**config.mk**
```make
export PLATFORM = asap7
export DESIGN_NAME = truth_table_sweeper
export DESIGN_NICKNAME = d
export VERILOG_FILES = /design/src/rtl/truth_table_sweeper.sv
export SDC_FILE = /design/constraint.sdc
export NUM_CORES = 1
export LEC_CHECK = 0
export BUFFER_PORTS_ARGS = -buffer_cell BUFx2_ASAP7_75t_R
export CAP_MARGIN = 30
export CELL_PAD_IN_SITES_DETAIL_PLACEMENT = 1
export CELL_PAD_IN_SITES_GLOBAL_PLACEMENT = 1
export CORE_MARGIN = 1.2
export CORE_UTILIZATION = 47
export CORNER = WC
export CTS_CLUSTER_DIAMETER = 30
export DETAILED_ROUTE_END_ITERATION = 7
export GPL_TIMING_DRIVEN = 0
export PLACE_DENSITY_LB_ADDON = 0.1
export SKIP_CTS_REPAIR_TIMING = 1
export SYNTH_ARGS = -nofsm -noshare
export SYNTH_HDL_FRONTEND = slang
export SYNTH_SLANG_ARGS = --single-unit
```
**constraint.sdc**
```tcl
# times in ps, capacitances in fF
create_clock -name clk -period 790 [get_ports clk]
set_input_delay 0 -clock clk [delete_from_list [all_inputs] [get_ports clk]]
set_output_delay 0 -clock clk [all_outputs]
set_load 0.5 [all_outputs]
```
**src/rtl/truth_table_sweeper.sv**
```systemverilog
// Sweeps a 4-input logic function through all 16 input vectors, samples f after a
// settle interval and scores the sampled truth table against EXPECTED.
module truth_table_sweeper #(
   parameter logic [15:0] EXPECTED      = 16'hB2C4,
   parameter int          SETTLE_CYCLES = 2
) (
   input  logic        clk,
   input  logic        rst_n,
   input  logic        start,
   input  logic        abort,
   input  logic        f,
   output logic        a,
   output logic        b,
   output logic        c,
   output logic        d,
   output logic        busy,
   output logic        done,
   output logic        pass,
   output logic [4:0]  fail_count,
   output logic [3:0]  first_fail_idx,
   output logic [15:0] captured
);

   typedef enum logic [1:0] {
      S_IDLE,
      S_DRIVE,
      S_SAMPLE,
      S_DONE
   } state_t;

   localparam logic [7:0] SETTLE_LAST = 8'(SETTLE_CYCLES - 1);

   state_t     state;
   logic [3:0] idx;
   logic [7:0] cnt;

   // idx is itself a register and is forced to 0 on every return to IDLE,
   // so the datapath inputs are registered and idle-low without a shadow copy.
   assign {a, b, c, d} = idx;

   always_ff @(posedge clk) begin
      if (!rst_n) begin
         state          <= S_IDLE;
         idx            <= 4'd0;
         cnt            <= 8'd0;
         busy           <= 1'b0;
         done           <= 1'b0;
         pass           <= 1'b0;
         fail_count     <= 5'd0;
         first_fail_idx <= 4'd0;
         captured       <= 16'd0;
      end else begin
         done <= 1'b0;
         case (state)
            S_IDLE: begin
               if (start) begin
                  idx            <= 4'd0;
                  cnt            <= 8'd0;
                  fail_count     <= 5'd0;
                  pass           <= 1'b0;
                  captured       <= 16'd0;
                  first_fail_idx <= 4'd0;
                  busy           <= 1'b1;
                  state          <= S_DRIVE;
               end
            end

            S_DRIVE: begin
               if (abort) begin
                  idx   <= 4'd0;
                  cnt   <= 8'd0;
                  pass  <= 1'b0;
                  busy  <= 1'b0;
                  state <= S_IDLE;
               end else if (cnt == SETTLE_LAST) begin
                  cnt   <= 8'd0;
                  state <= S_SAMPLE;
               end else begin
                  cnt <= cnt + 8'd1;
               end
            end

            S_SAMPLE: begin
               // An abort landing on the sample cycle discards that sample.
               if (abort) begin
                  idx   <= 4'd0;
                  cnt   <= 8'd0;
                  pass  <= 1'b0;
                  busy  <= 1'b0;
                  state <= S_IDLE;
               end else begin
                  captured[idx] <= f;
                  if (f != EXPECTED[idx]) begin
                     fail_count <= fail_count + 5'd1;
                     if (fail_count == 5'd0) begin
                        first_fail_idx <= idx;
                     end
                  end
                  if (idx == 4'd15) begin
                     busy  <= 1'b0;
                     done  <= 1'b1;
                     state <= S_DONE;
                  end else begin
                     idx   <= idx + 4'd1;
                     state <= S_DRIVE;
                  end
               end
            end

            S_DONE: begin
               pass  <= (fail_count == 5'd0);
               idx   <= 4'd0;
               state <= S_IDLE;
            end

            default: begin
               idx   <= 4'd0;
               cnt   <= 8'd0;
               busy  <= 1'b0;
               state <= S_IDLE;
            end
         endcase
      end
   end

endmodule

```
; Yosys cells after proc, flatten, opt, wreduce, memory -nomap -nowiden
; Memories as Yosys holds them, arrays and structs flattened. A register that Yosys moved wholly into a read port is not among the register bits.
; Index checks and enable logic that the tools add are counted.
[word_totals]
input_bits = 5
mem_count = 1
mem_bits_ro = 16
wordCells = 89
regBits = 42
[op_classes]
n_eq_ne = 16
n_lt_le_gt_ge = 2
reduce_logical = 15
bitwise = 2
mux = 41
addsub = 3
[memory_table]
columns = name, depth, word_bits, read_ports, rd_ports_with_merged_regs, wr, line_no
row1 = (name not given), 16, 1, 1, 1, 0, 93  ; if (f != EXPECTED[idx]) begin
[op_table]
columns = op, n
row1 = $mux W4, 9
row2 = $mux W16, 2
row3 = $mux W8, 4
row4 = $pmux W16 S2, 1
row5 = $pmux W8 S3, 1
row6 = $bwmux W16, 1
row7 = $pmux W4 S4, 1
row8 = $mux W5, 3
row9 = $ne A2 B2 Y1 const B, 6
row10 = $mux W2, 5
row11 = $pmux W5 S2, 1
row12 = $ne A3 B3 Y1 const B, 3
row13 = $reduce_and A3 Y1, 3
row14 = $add A8 B1 Y8 const B, 1
row15 = $eq A8 B1 Y1 const B, 1
row16 = $mux W1, 8
row17 = $pmux W2 S4, 1
row18 = $pmux W4 S2, 1
row19 = $reduce_and A4 Y1, 2
row20 = $pmux W1 S3, 2
row21 = $add A5 B1 Y5 const B, 1
row22 = $logic_not A5 Y1, 1
row23 = $lt A4 B5 Y1 const B, 1
row24 = $reduce_and A5 Y1, 1
row25 = other kinds (16), 19

; Logic depth before layout (Yosys ltp)
; Gate-level depths: netlist of run 1.
[depth]
word_depth = 7
depth_mapped = 7
mapped_depth_nobuf = 5

; Worst setup path after synthesis of run 1
; Ideal clock, no wire load.
[synth_path]
path_kind = register to register
start = reg state[1]
end = reg cnt[5]
stages_incl_launch_ff = 7
synth_period_minus_slack_ps = 383.0
t_required_ps = 760.9
arrival_time_ps = 353.8
setup_time_ps = 29.1
path_slack_ps = 407.0
path_cell_list = DFFHQNx1 > BUFx4f > INVx2 > AO221x2 > OR5x1 > NAND2x1 > AND3x2
[synth_between]
elab_chain_cells = 3
[synth_rtl]
columns = element, line_no
row1 = from (decl), 33  ; state_t state;
row2 = from (signal assigned), 43  ; state <= S_IDLE;
row3 = from (signal assigned), 64  ; state <= S_DRIVE;
row4 = from (signal assigned), 74  ; state <= S_IDLE;
row5 = "$eq A2 B2 Y1, or another cell as far along", 54  ; case (state)
row6 = $ne A2 B2 Y1 (no source line) or $reduce_bool A3 Y1 (tied branches), -
row7 = $reduce_and A3 Y1 (no source line), -
row8 = to (signal assigned), 79  ; cnt <= cnt + 8'd1;
row9 = to (decl), 35  ; logic [7:0] cnt;
; Parallel ways exist; a longest one is shown, timed or not.
; A chain may end at the register's enable or synchronous reset.

; Worst setup path after layout of run 1
; Same ends and word-level chain as after synthesis.

==> summary.txt, run 1 <==
Worst setup path
  – R2R depth: 6
  – Crit Path Category: reg2reg
  – Reg2reg setup slack: 384 ps
  – Data arrival, critical path: 468 ps
  – Worst path required time: 853 ps
  – Setup crit end kind: flip-flop
  – Worst R2R Start: state[1]
  – RR Endpoint: cnt[5]
  – Critical Path Start Type: flip-flop
  – Critical Path Fanout Max: 10

Pwr
  – Leak pwr: 0.553 uW
  – Pwr per Cell Area: 2260 nW/um2
  – Design Power: 89.9 uW
  – Max VDD drop: 0.571 mV

Place
  – Gpl congestion: 0.534
  – Port Buffers: 36
  – Dpl ws: 390 ps
  – Cell total after placement: 375
  – Post-DP HPWL: 518 um

Synthesis
  – Sequential fraction of the synthesis area: 36.7%
  – Synth Cell Area: 34.2 um2
  – Top-area cell type share of the netlist area: 36.7%
  – Synth Net Count: 282
  – Most common library cells after synthesis: DFFHQNx1 (43), INVx1 (39), AND2x2 (24), OA21x2 (24), AND3x1 (22)
  – Cells after Synth: 277
  – #FFs+latches synth: 43
  – Yosys cell types: 35
  – Ys Warns: 1
  – Post-synth top area cell: DFFHQNx1
  – Post-Syn Area per Cell: 0.123 um2
  – Most frequent cell after synthesis: DFFHQNx1
  – Main synth FF type: DFFHQNx1
  – Ranking of synthesized cells by area: DFFHQNx1 (37%), OA21x2 (7.2%), AND2x2 (6.1%)
  – Ys async rst share: 0%

Worst hold path
  – Worst Hold End: fail_count[2]
  – Hold Crit Depth: 4
  – Path type of the worst min-delay path: in2reg
  – Hold Startpoint: start

Clocking
  – CTS root buf: BUFx2
  – CTS tree: done
  – Clock slew at reported path FFs: 55 ps
  – Num CTS Buffers: 5
  – Sink Count: 43
  – H-tree levels: 2
  – Worst skew pair latency: 83 ps
  – Max clock buf depth: 2

Route
  – DR WL M3: 344 um
  – Routed Antenna Nets: 0
  – M2 Routed Length: 278 um
  – Drt pass-1 iters: 4
  – Post-DR wirelength/cell: 1.77 um
  – Via Count: 2495
  – Routed vias/inst: 6.43
  – DRT iter0 DRCs: 31
  – DR WL M4: 47 um
  – Drt total wl: 687 um
  – Post-route DRC violation count: 0

Layout
  – Filler cells: 533
  – Antenna diodes: 0
  – Final Util: 56.0%
  – Final Non-Filler Cells: 388
  – Share of layout cells above drive strength 1: 41.7%
  – Layout area overhead: 16.2%
  – Final #Nets: 331

Floorplan
  – Height of the die: 10.9 um
  – # IOs: 37
  – Die ar.: 119 um2
  – Starting Density: 48.2%
  – Core area: 71.0 um2
  – Die Width: 10.9 um
  – Site Rows: 31

Run
  – Max_cap viols: 0

Global routing
  – Global route total overflow: 0
  – GRT Util Overall: 7.14%
  – Largest net degree at the start of global routing: 13
  – Vias in the first global route: 2510
  – First-pass GRT wire length: 1.14 mm

Timing
  – Setup ws final: 384 ps
  – Crit share post-route: 51.4%
  – Peak Freq: 2460 MHz
  – Setup_tns: 0 ps
  – Least-Margin Pin Slew: 95.3 ps
  – Clock skew: 8.99 ps
  – Slew Limit Fails: 0
  – Post-layout min period: 406 ps
  – Number of setup violations in the final report: 0
  – RSZ-0062 raised after global routing: false
  – Relative slew margins: 70.2%
  – Hold Fails Final Rpt: 0

Status
  – Run status: completed
==> report_power, final <==
group	switching (uW)	internal (uW)
Sequential	0.305	51.0
Clock	15.9	11.0
Combinational	6.21	4.90
Total	22.4	66.9
==> routing by layer <==
layer  vias up  track usage, %  share of wire [%]
M3          83            14.3                 50
M1        1044               -                  -
M7           -               0                  0
M5           0            1.85                2.3
M6           0               0                  0
M2        1344            16.1                 40
M4          24            2.35                6.8
==> worst max-delay path, cell delays in order, from the launching register on <==
cell	delay (ps)
DFFHQNx1	97
BUFx4f	46
INVx2	24
AO221x2	70
OR5x1	86
NAND2x1	22
AND3x2	43
==> worst max path at each step <==
stage             start  endpoint  slack [ps]
5_1_grt        state[1]    cnt[5]         366
3_3_place_gp   state[1]    cnt[5]         392
3_5_place_dp   state[1]    cnt[5]         390
2_1_floorplan  state[1]    cnt[5]         407
6_report       state[1]    cnt[5]         384
4_1_cts        state[1]    cnt[5]         379
==> layout by cell type (no fill, tap or decap), drive strengths merged <==
| master | n |
|---|---|
| AND3 | 23 |
| OR4 | 5 |
| NAND2 | 10 |
| OA21 | 24 |
| DFFHQN | 43 |
| OA211 | 5 |
| AND2 | 25 |
| AOI211 | 4 |
| NOR3 | 1 |
| AOI21 | 11 |
| XOR2 | 5 |
| AND4 | 4 |
| INV | 41 |
| OAI21 | 2 |
| NOR2 | 8 |
| OR5 | 5 |
| BUF | 65 |
| AO22 | 1 |
| OR3 | 7 |
| XNOR2 | 2 |
| NAND3 | 1 |
| OR2 | 3 |
| AO21 | 18 |
| AO32 | 6 |
| AND5 | 1 |
| AO221 | 1 |
| OAI22 | 4 |
| OA31 | 1 |
==> stage by stage <==
step,area (um2),hold WS (ps)
after floorplan,34.2,11.8
after global placement,38.6,63.0
after detailed placement,38.6,63.5
after CTS,39.3,-36.5
after global routing,39.7,1.97
final,39.7,6.58
==> sequential cells by signal, summed over array words and instances (netlist names), named ones only <==
| name | count |
|---|---|
| pass | 1 |
| busy | 1 |
| fail_count | 5 |
| state | 2 |
| idx | 4 |
| captured | 16 |
| first_fail_idx | 4 |
| cnt | 8 |
| done | 1 |
==> area by class of cell <==
| cell class | instances | area, um2 | share of cell area (%) |
|---|---|---|---|
| well taps | 62 | 1.81 | 4.55 |
| multi-input cells | 177 | 18.5 | 46.6 |
| plain buffers | 16 | 1.31 | 3.30 |
| flip-flops and latches | 43 | 12.5 | 31.5 |
| repair buffers | 42 | 3.06 | 7.70 |
| clock buffers | 7 | 0.685 | 1.72 |
| inverters | 41 | 1.82 | 4.59 |
==> logic make-up after synthesis <==
| group | Yosys count | share of synthesized area, % |
|---|---|---|
| simple gates | 93 | 25.7 |
| buf+inv | 57 | 9.17 |
| xor+xnor | 7 | 3.28 |
| compound gates | 77 | 25.2 |
| flops | 43 | 36.7 |
(Power assumes the default switching activity.)
==> run 2: changes to the inputs <==
CORE_UTILIZATION = 41   (was 47)
clock period = 353 ps   (was 790 ps; I/O delays follow)
==> run 2 against run 1 <==
Net effect: the flow now finishes with violations (setup timing); critical path depth unchanged; cell area grew 5.7%; clock skew rose by 0.12 ps; sequential share of layout area fell by 1.7 points; largest cell class unchanged.
==> summary.txt, run 2 (same netlist as run 1, synthesis figures left out) <==
Layout
  – Antenna diodes: 0
  – Share of layout cells above drive strength 1: 46.0%
  – Most common library cell in the layout ignoring fill and taps: BUFx2
  – Final #Nets: 344
  – Layout area overhead: 22.9%
  – Largest register by flop count: captured
  – Largest registers: captured (16), cnt (8), fail_count (5)
  – Max reg flops: 16
  – Most frequent cells in the layout: BUFx2 (63), DFFHQNx1 (43), INVx1 (38)
  – Final Non-Filler Cells: 405

Worst setup path
  – Worst R2R Start: state[1]
  – CP Launch Point: state[1]
  – Worst path required time: 417 ps
  – Data arrival, critical path: 455 ps
  – Crit Path Category: reg2reg
  – Setup crit end kind: flip-flop
  – Critical Path Fanout Max: 6
  – Critical Path Start Type: flip-flop

Route
  – Drt pass-1 iters: 2
  – M2 Routed Length: 306 um
  – Routed Antenna Nets: 0
  – DR WL M4: 44 um
  – Via Count: 2610
  – DR WL M3: 363 um
  – Routed vias/inst: 6.44
  – Drt total wl: 733 um
  – Post-route DRC violation count: 0
  – DRT iter0 DRCs: 41
  – Post-DR wirelength/cell: 1.81 um

Pwr
  – Leak pwr: 0.609 uW
  – Pwr per Cell Area: 4900 nW/um2
  – Max VDD drop: 1.71 mV

Clocking
  – Sink Count: 43
  – CTS tree: done
  – H-tree levels: 2
  – CTS root buf: BUFx2
  – Max clock buf depth: 2
  – Worst skew pair latency: 83 ps
  – Clock slew at reported path FFs: 59 ps
  – Num CTS Buffers: 5

Floorplan
  – Starting Density: 42.3%
  – Core area: 80.8 um2
  – # IOs: 37
  – Site Rows: 33
  – Die Width: 11.5 um
  – Die ar.: 133 um2
  – Height of the die: 11.5 um

Timing
  – Crit share post-route: 111%
  – Least-Margin Pin Slew: 94.8 ps
  – Number of setup violations in the final report: 20
  – Slew Limit Fails: 0
  – Clock skew: 9.10 ps
  – Hold Fails Final Rpt: 0
  – RSZ-0062 raised after global routing: true
  – Relative slew margins: 70.4%
  – Peak Freq: 2560 MHz
  – Hold slack: 8.68 ps
  – Setup ws final: -37.9 ps
  – Post-layout min period: 391 ps

Global routing
  – Global route total overflow: 0
  – Largest net degree at the start of global routing: 13
  – Vias in the first global route: 2447
  – GRT Util Overall: 6.62%
  – First-pass GRT wire length: 1.17 mm

Run
  – Max_cap viols: 0

Place
  – Cell total after placement: 379
  – Port Buffers: 36
  – Post-DP HPWL: 539 um
  – Gpl congestion: 0.536

Status
  – Run status: finished with violations
  – Failing checks: setup timing

Worst hold path
  – Path type of the worst min-delay path: in2reg
  – Hold Startpoint: start
[run 2: changes by cell type in the layout (fill, tap and decap cells not counted)]
cell / change
NAND2x1: -3
NOR2x1: -1
NOR2x2: +1
AND2x2: -3
AND3x1: -2
BUFx6f: +7
INVx1: -1
AND2x4: +3
INVx2: +1
AND3x4: +2
BUFx3: +2
BUFx2: +4
NAND2x2: +3
[run 2: path summary, 6_finish.rpt]
kind                        to  slack (ps)  cells past startpoint
max                     cnt[3]         -38                      6
max reg2reg             cnt[3]         -38                      6
min              fail_count[2]           9                      4
min reg2reg  first_fail_idx[0]          77                      1
[run 2: layer usage]
layer  GRT usage, %  share of wire [%]
M6                0                  0
M7                0                  0
M5             1.72                2.5
M2             14.6                 42
M4             1.99                6.0
M3             13.7                 50
[run 2: worst max-delay path, stage by stage, from the launching register on]
cell	delay [ps]
DFFHQNx1	99
BUFx3	38
AND2x4	28
AO221x2	66
OR3x1	60
XOR2x2	54
AND2x2	28
[run 2: layout make-up]
| cell class | count | area, um2 |
|---|---|---|
| Clock buffer | 7 | 0.685 |
| Tap cell | 66 | 1.92 |
| Timing Repair Buffer | 55 | 4.18 |
| Multi-Input combinational cell | 177 | 19.2 |
| Buffer | 16 | 1.68 |
| Inverter | 41 | 1.84 |
| Fill cell | 596 | 38.8 |
| Sequential cell | 43 | 12.5 |
[run 2: power by group]
group | internal (uW) | switching, uW
clock | 24.7 | 36.1
sequential | 114 | 0.658
combinational | 14.3 | 15.4
[run 2: through the flow]
step / setup WS [ps] / TNS, ps / cell area [um2] / power [uW] / util, %
finish: -37.9 / -405 / 42.0 / 206 / 52.0
global route: -50.7 / -762 / 42.0 / 212 / 52.0
CTS: -43.6 / -992 / 39.9 / 202 / 49.3
detailed placement: -34.6 / -693 / 39.2 / 145 / 48.5
global placement: -32.9 / -635 / 39.2 / 145 / 48.5
floorplan: -21.2 / -83.3 / 34.6 / 140 / -
==> run 3: changes to the inputs <==
HOLD_SLACK_MARGIN = 12.0   (was unset)
clock period = 320 ps   (was 353 ps; I/O delays follow)
==> run 3 against run 2 <==
Net effect: first-iteration DRC count up 24%; setup slack got worse by 40 ps; critical path type unchanged; critical path depth stayed put; hold slack better by 9.1 ps; global-route usage decreased by 0.13 points; the flow still finishes with violations (setup timing); combinational power up 7.6%; non-clock buffer count up 6; register-to-register slack worse by 40 ps; wire length is 0.14% higher; clock power up 13%; total power grew 11%; count of clock-buffer cells in the layout down 1.
==> summary.txt, run 3 (same netlist as run 1, synthesis figures left out) <==
Global routing
  – Vias in the first global route: 2431
  – Largest net degree at the start of global routing: 15
  – GRT Util Overall: 6.49%
  – Global route total overflow: 0
  – First-pass GRT wire length: 1.14 mm

Floorplan
  – # IOs: 37
  – Starting Density: 42.3%
  – Site Rows: 33
  – Core area: 80.8 um2
  – Die ar.: 133 um2
  – Die Width: 11.5 um
  – Height of the die: 11.5 um

Timing
  – Peak Freq: 2510 MHz
  – Setup ws final: -78.4 ps
  – Setup_tns: -1664 ps
  – Crit share post-route: 124%
  – Post-layout min period: 398 ps
  – Relative slew margins: 70.6%
  – Slew Limit Fails: 0
  – Number of setup violations in the final report: 40
  – Least-Margin Pin Slew: 94.0 ps
  – Clock skew: 9.00 ps
  – Hold Fails Final Rpt: 0
  – RSZ-0062 raised after global routing: true

Worst setup path
  – Setup crit end kind: flip-flop
  – Critical Path Start Type: flip-flop
  – Worst Path Buf+Inv: 1
  – Data arrival, critical path: 463 ps
  – Crit path cell chain: BUFx3 -> AND2x4 -> AO221x2 -> OR3x1 -> XOR2x2 -> AND2x2
  – CP max stage cell: DFFHQNx1
  – Critical Path Max Stage Delay: 104 ps
  – Crit Path Category: reg2reg
  – Critical Path Fanout Max: 6
  – Family with the most delay on the worst path: simple AND/OR/NAND/NOR gates
  – Worst path required time: 385 ps

Place
  – Port Buffers: 36
  – Gpl congestion: 0.535
  – Post-DP HPWL: 536 um

Layout
  – Most common library cell in the layout ignoring fill and taps: BUFx2
  – Largest register by flop count: captured
  – Largest registers: captured (16), cnt (8), fail_count (5)
  – Antenna diodes: 0
  – Share of layout cells above drive strength 1: 48.3%
  – Final Util: 52.8%
  – Layout area overhead: 24.7%
  – Final #Nets: 350
  – Max reg flops: 16
  – Most frequent cells in the layout: BUFx2 (69), DFFHQNx1 (43), INVx1 (35)

Worst hold path
  – Path type of the worst min-delay path: in2reg

Clocking
  – Sink Count: 43
  – Max clock buf depth: 2
  – Worst skew pair latency: 83 ps
  – Num CTS Buffers: 5
  – H-tree levels: 2
  – CTS tree: done
  – CTS root buf: BUFx2
  – Clock slew at reported path FFs: 67 ps

Status
  – Failing checks: setup timing
  – Run status: finished with violations

Route
  – DRT iter0 DRCs: 51
  – M2 Routed Length: 320 um
  – Routed vias/inst: 6.40
  – Routed Antenna Nets: 0
  – Drt total wl: 734 um
  – Post-DR wirelength/cell: 1.78 um
  – DR WL M3: 353 um
  – Post-route DRC violation count: 0
  – Drt pass-1 iters: 2
  – Via Count: 2637
  – DR WL M4: 41 um

Pwr
  – Leak pwr: 0.631 uW
  – Pwr per Cell Area: 5360 nW/um2
  – Max VDD drop: 2.08 mV

Run
  – Max_cap viols: 0
==> run 3: changes by cell type in the layout (fill, tap and decap cells not counted) <==
cell    change
AND2x4      +1
INVx3       +1
INVx1       -3
BUFx4f      -2
INVx5       +1
BUFx2       +6
AO21x1      -1
INVx2       +3
BUFx6f      +1
AO21x2      +1
AND2x2      -1
==> run 3: tightest hold or removal path, cell delays in order <==
cell     delay, ps
BUFx2           19
BUFx2           36
OR3x1           34
OR2x2           29
AOI21x1         13
==> run 3: routing by layer <==
layer,global-route usage (%),share of wire (%),up-vias
M4,2.05,5.6,21
M1,-,-,1083
M7,0,0,-
M5,1.57,2.3,0
M6,0,0,0
M2,15.1,44,1451
M3,12.8,48,82
==> run 3: path summary, 6_finish.rpt <==
path	slack [ps]	end	from	cells past startpoint
min reg2reg	76	first_fail_idx[1]	first_fail_idx[1]	1
max reg2reg	-78	cnt[3]	state[1]	6
min	18	cnt[0]	abort	5
max	-78	cnt[3]	state[1]	6
==> run 3: where the power goes <==
| group | internal (uW) | leakage (uW) | total (uW) | switching (uW) |
|---|---|---|---|---|
| clock | 25.8 | 0.0118 | 69.0 | 43.2 |
| sequential | 126 | 0.109 | 127 | 0.779 |
| combinational | 15.2 | 0.510 | 32.5 | 16.8 |
==> run 3: per-stage QoR <==
stage	hold slack, ps	worst slack, ps	cells	cell area [um2]	total power (uW)
floorplan	11.8	-54.2	277	34.8	155
global placement	63.7	-67.5	379	39.4	161
detailed placement	64.1	-67.8	379	39.4	161
CTS	-40.0	-78.3	387	40.1	226
global route	16.0	-83.4	412	42.6	236
finish	17.8	-78.4	412	42.6	228
==> run 3: cell type report <==
| type | instances | area (um2) |
|---|---|---|
| Clock buffer | 6 | 0.569 |
| Inverter | 41 | 1.88 |
| Fill cell | 601 | 38.2 |
| Multi-Input combinational cell | 177 | 19.2 |
| Timing Repair Buffer | 61 | 4.55 |
| Clock inverter | 2 | 0.175 |
| Tap cell | 66 | 1.92 |
| Buffer | 16 | 1.78 |
| Sequential cell | 43 | 12.5 |
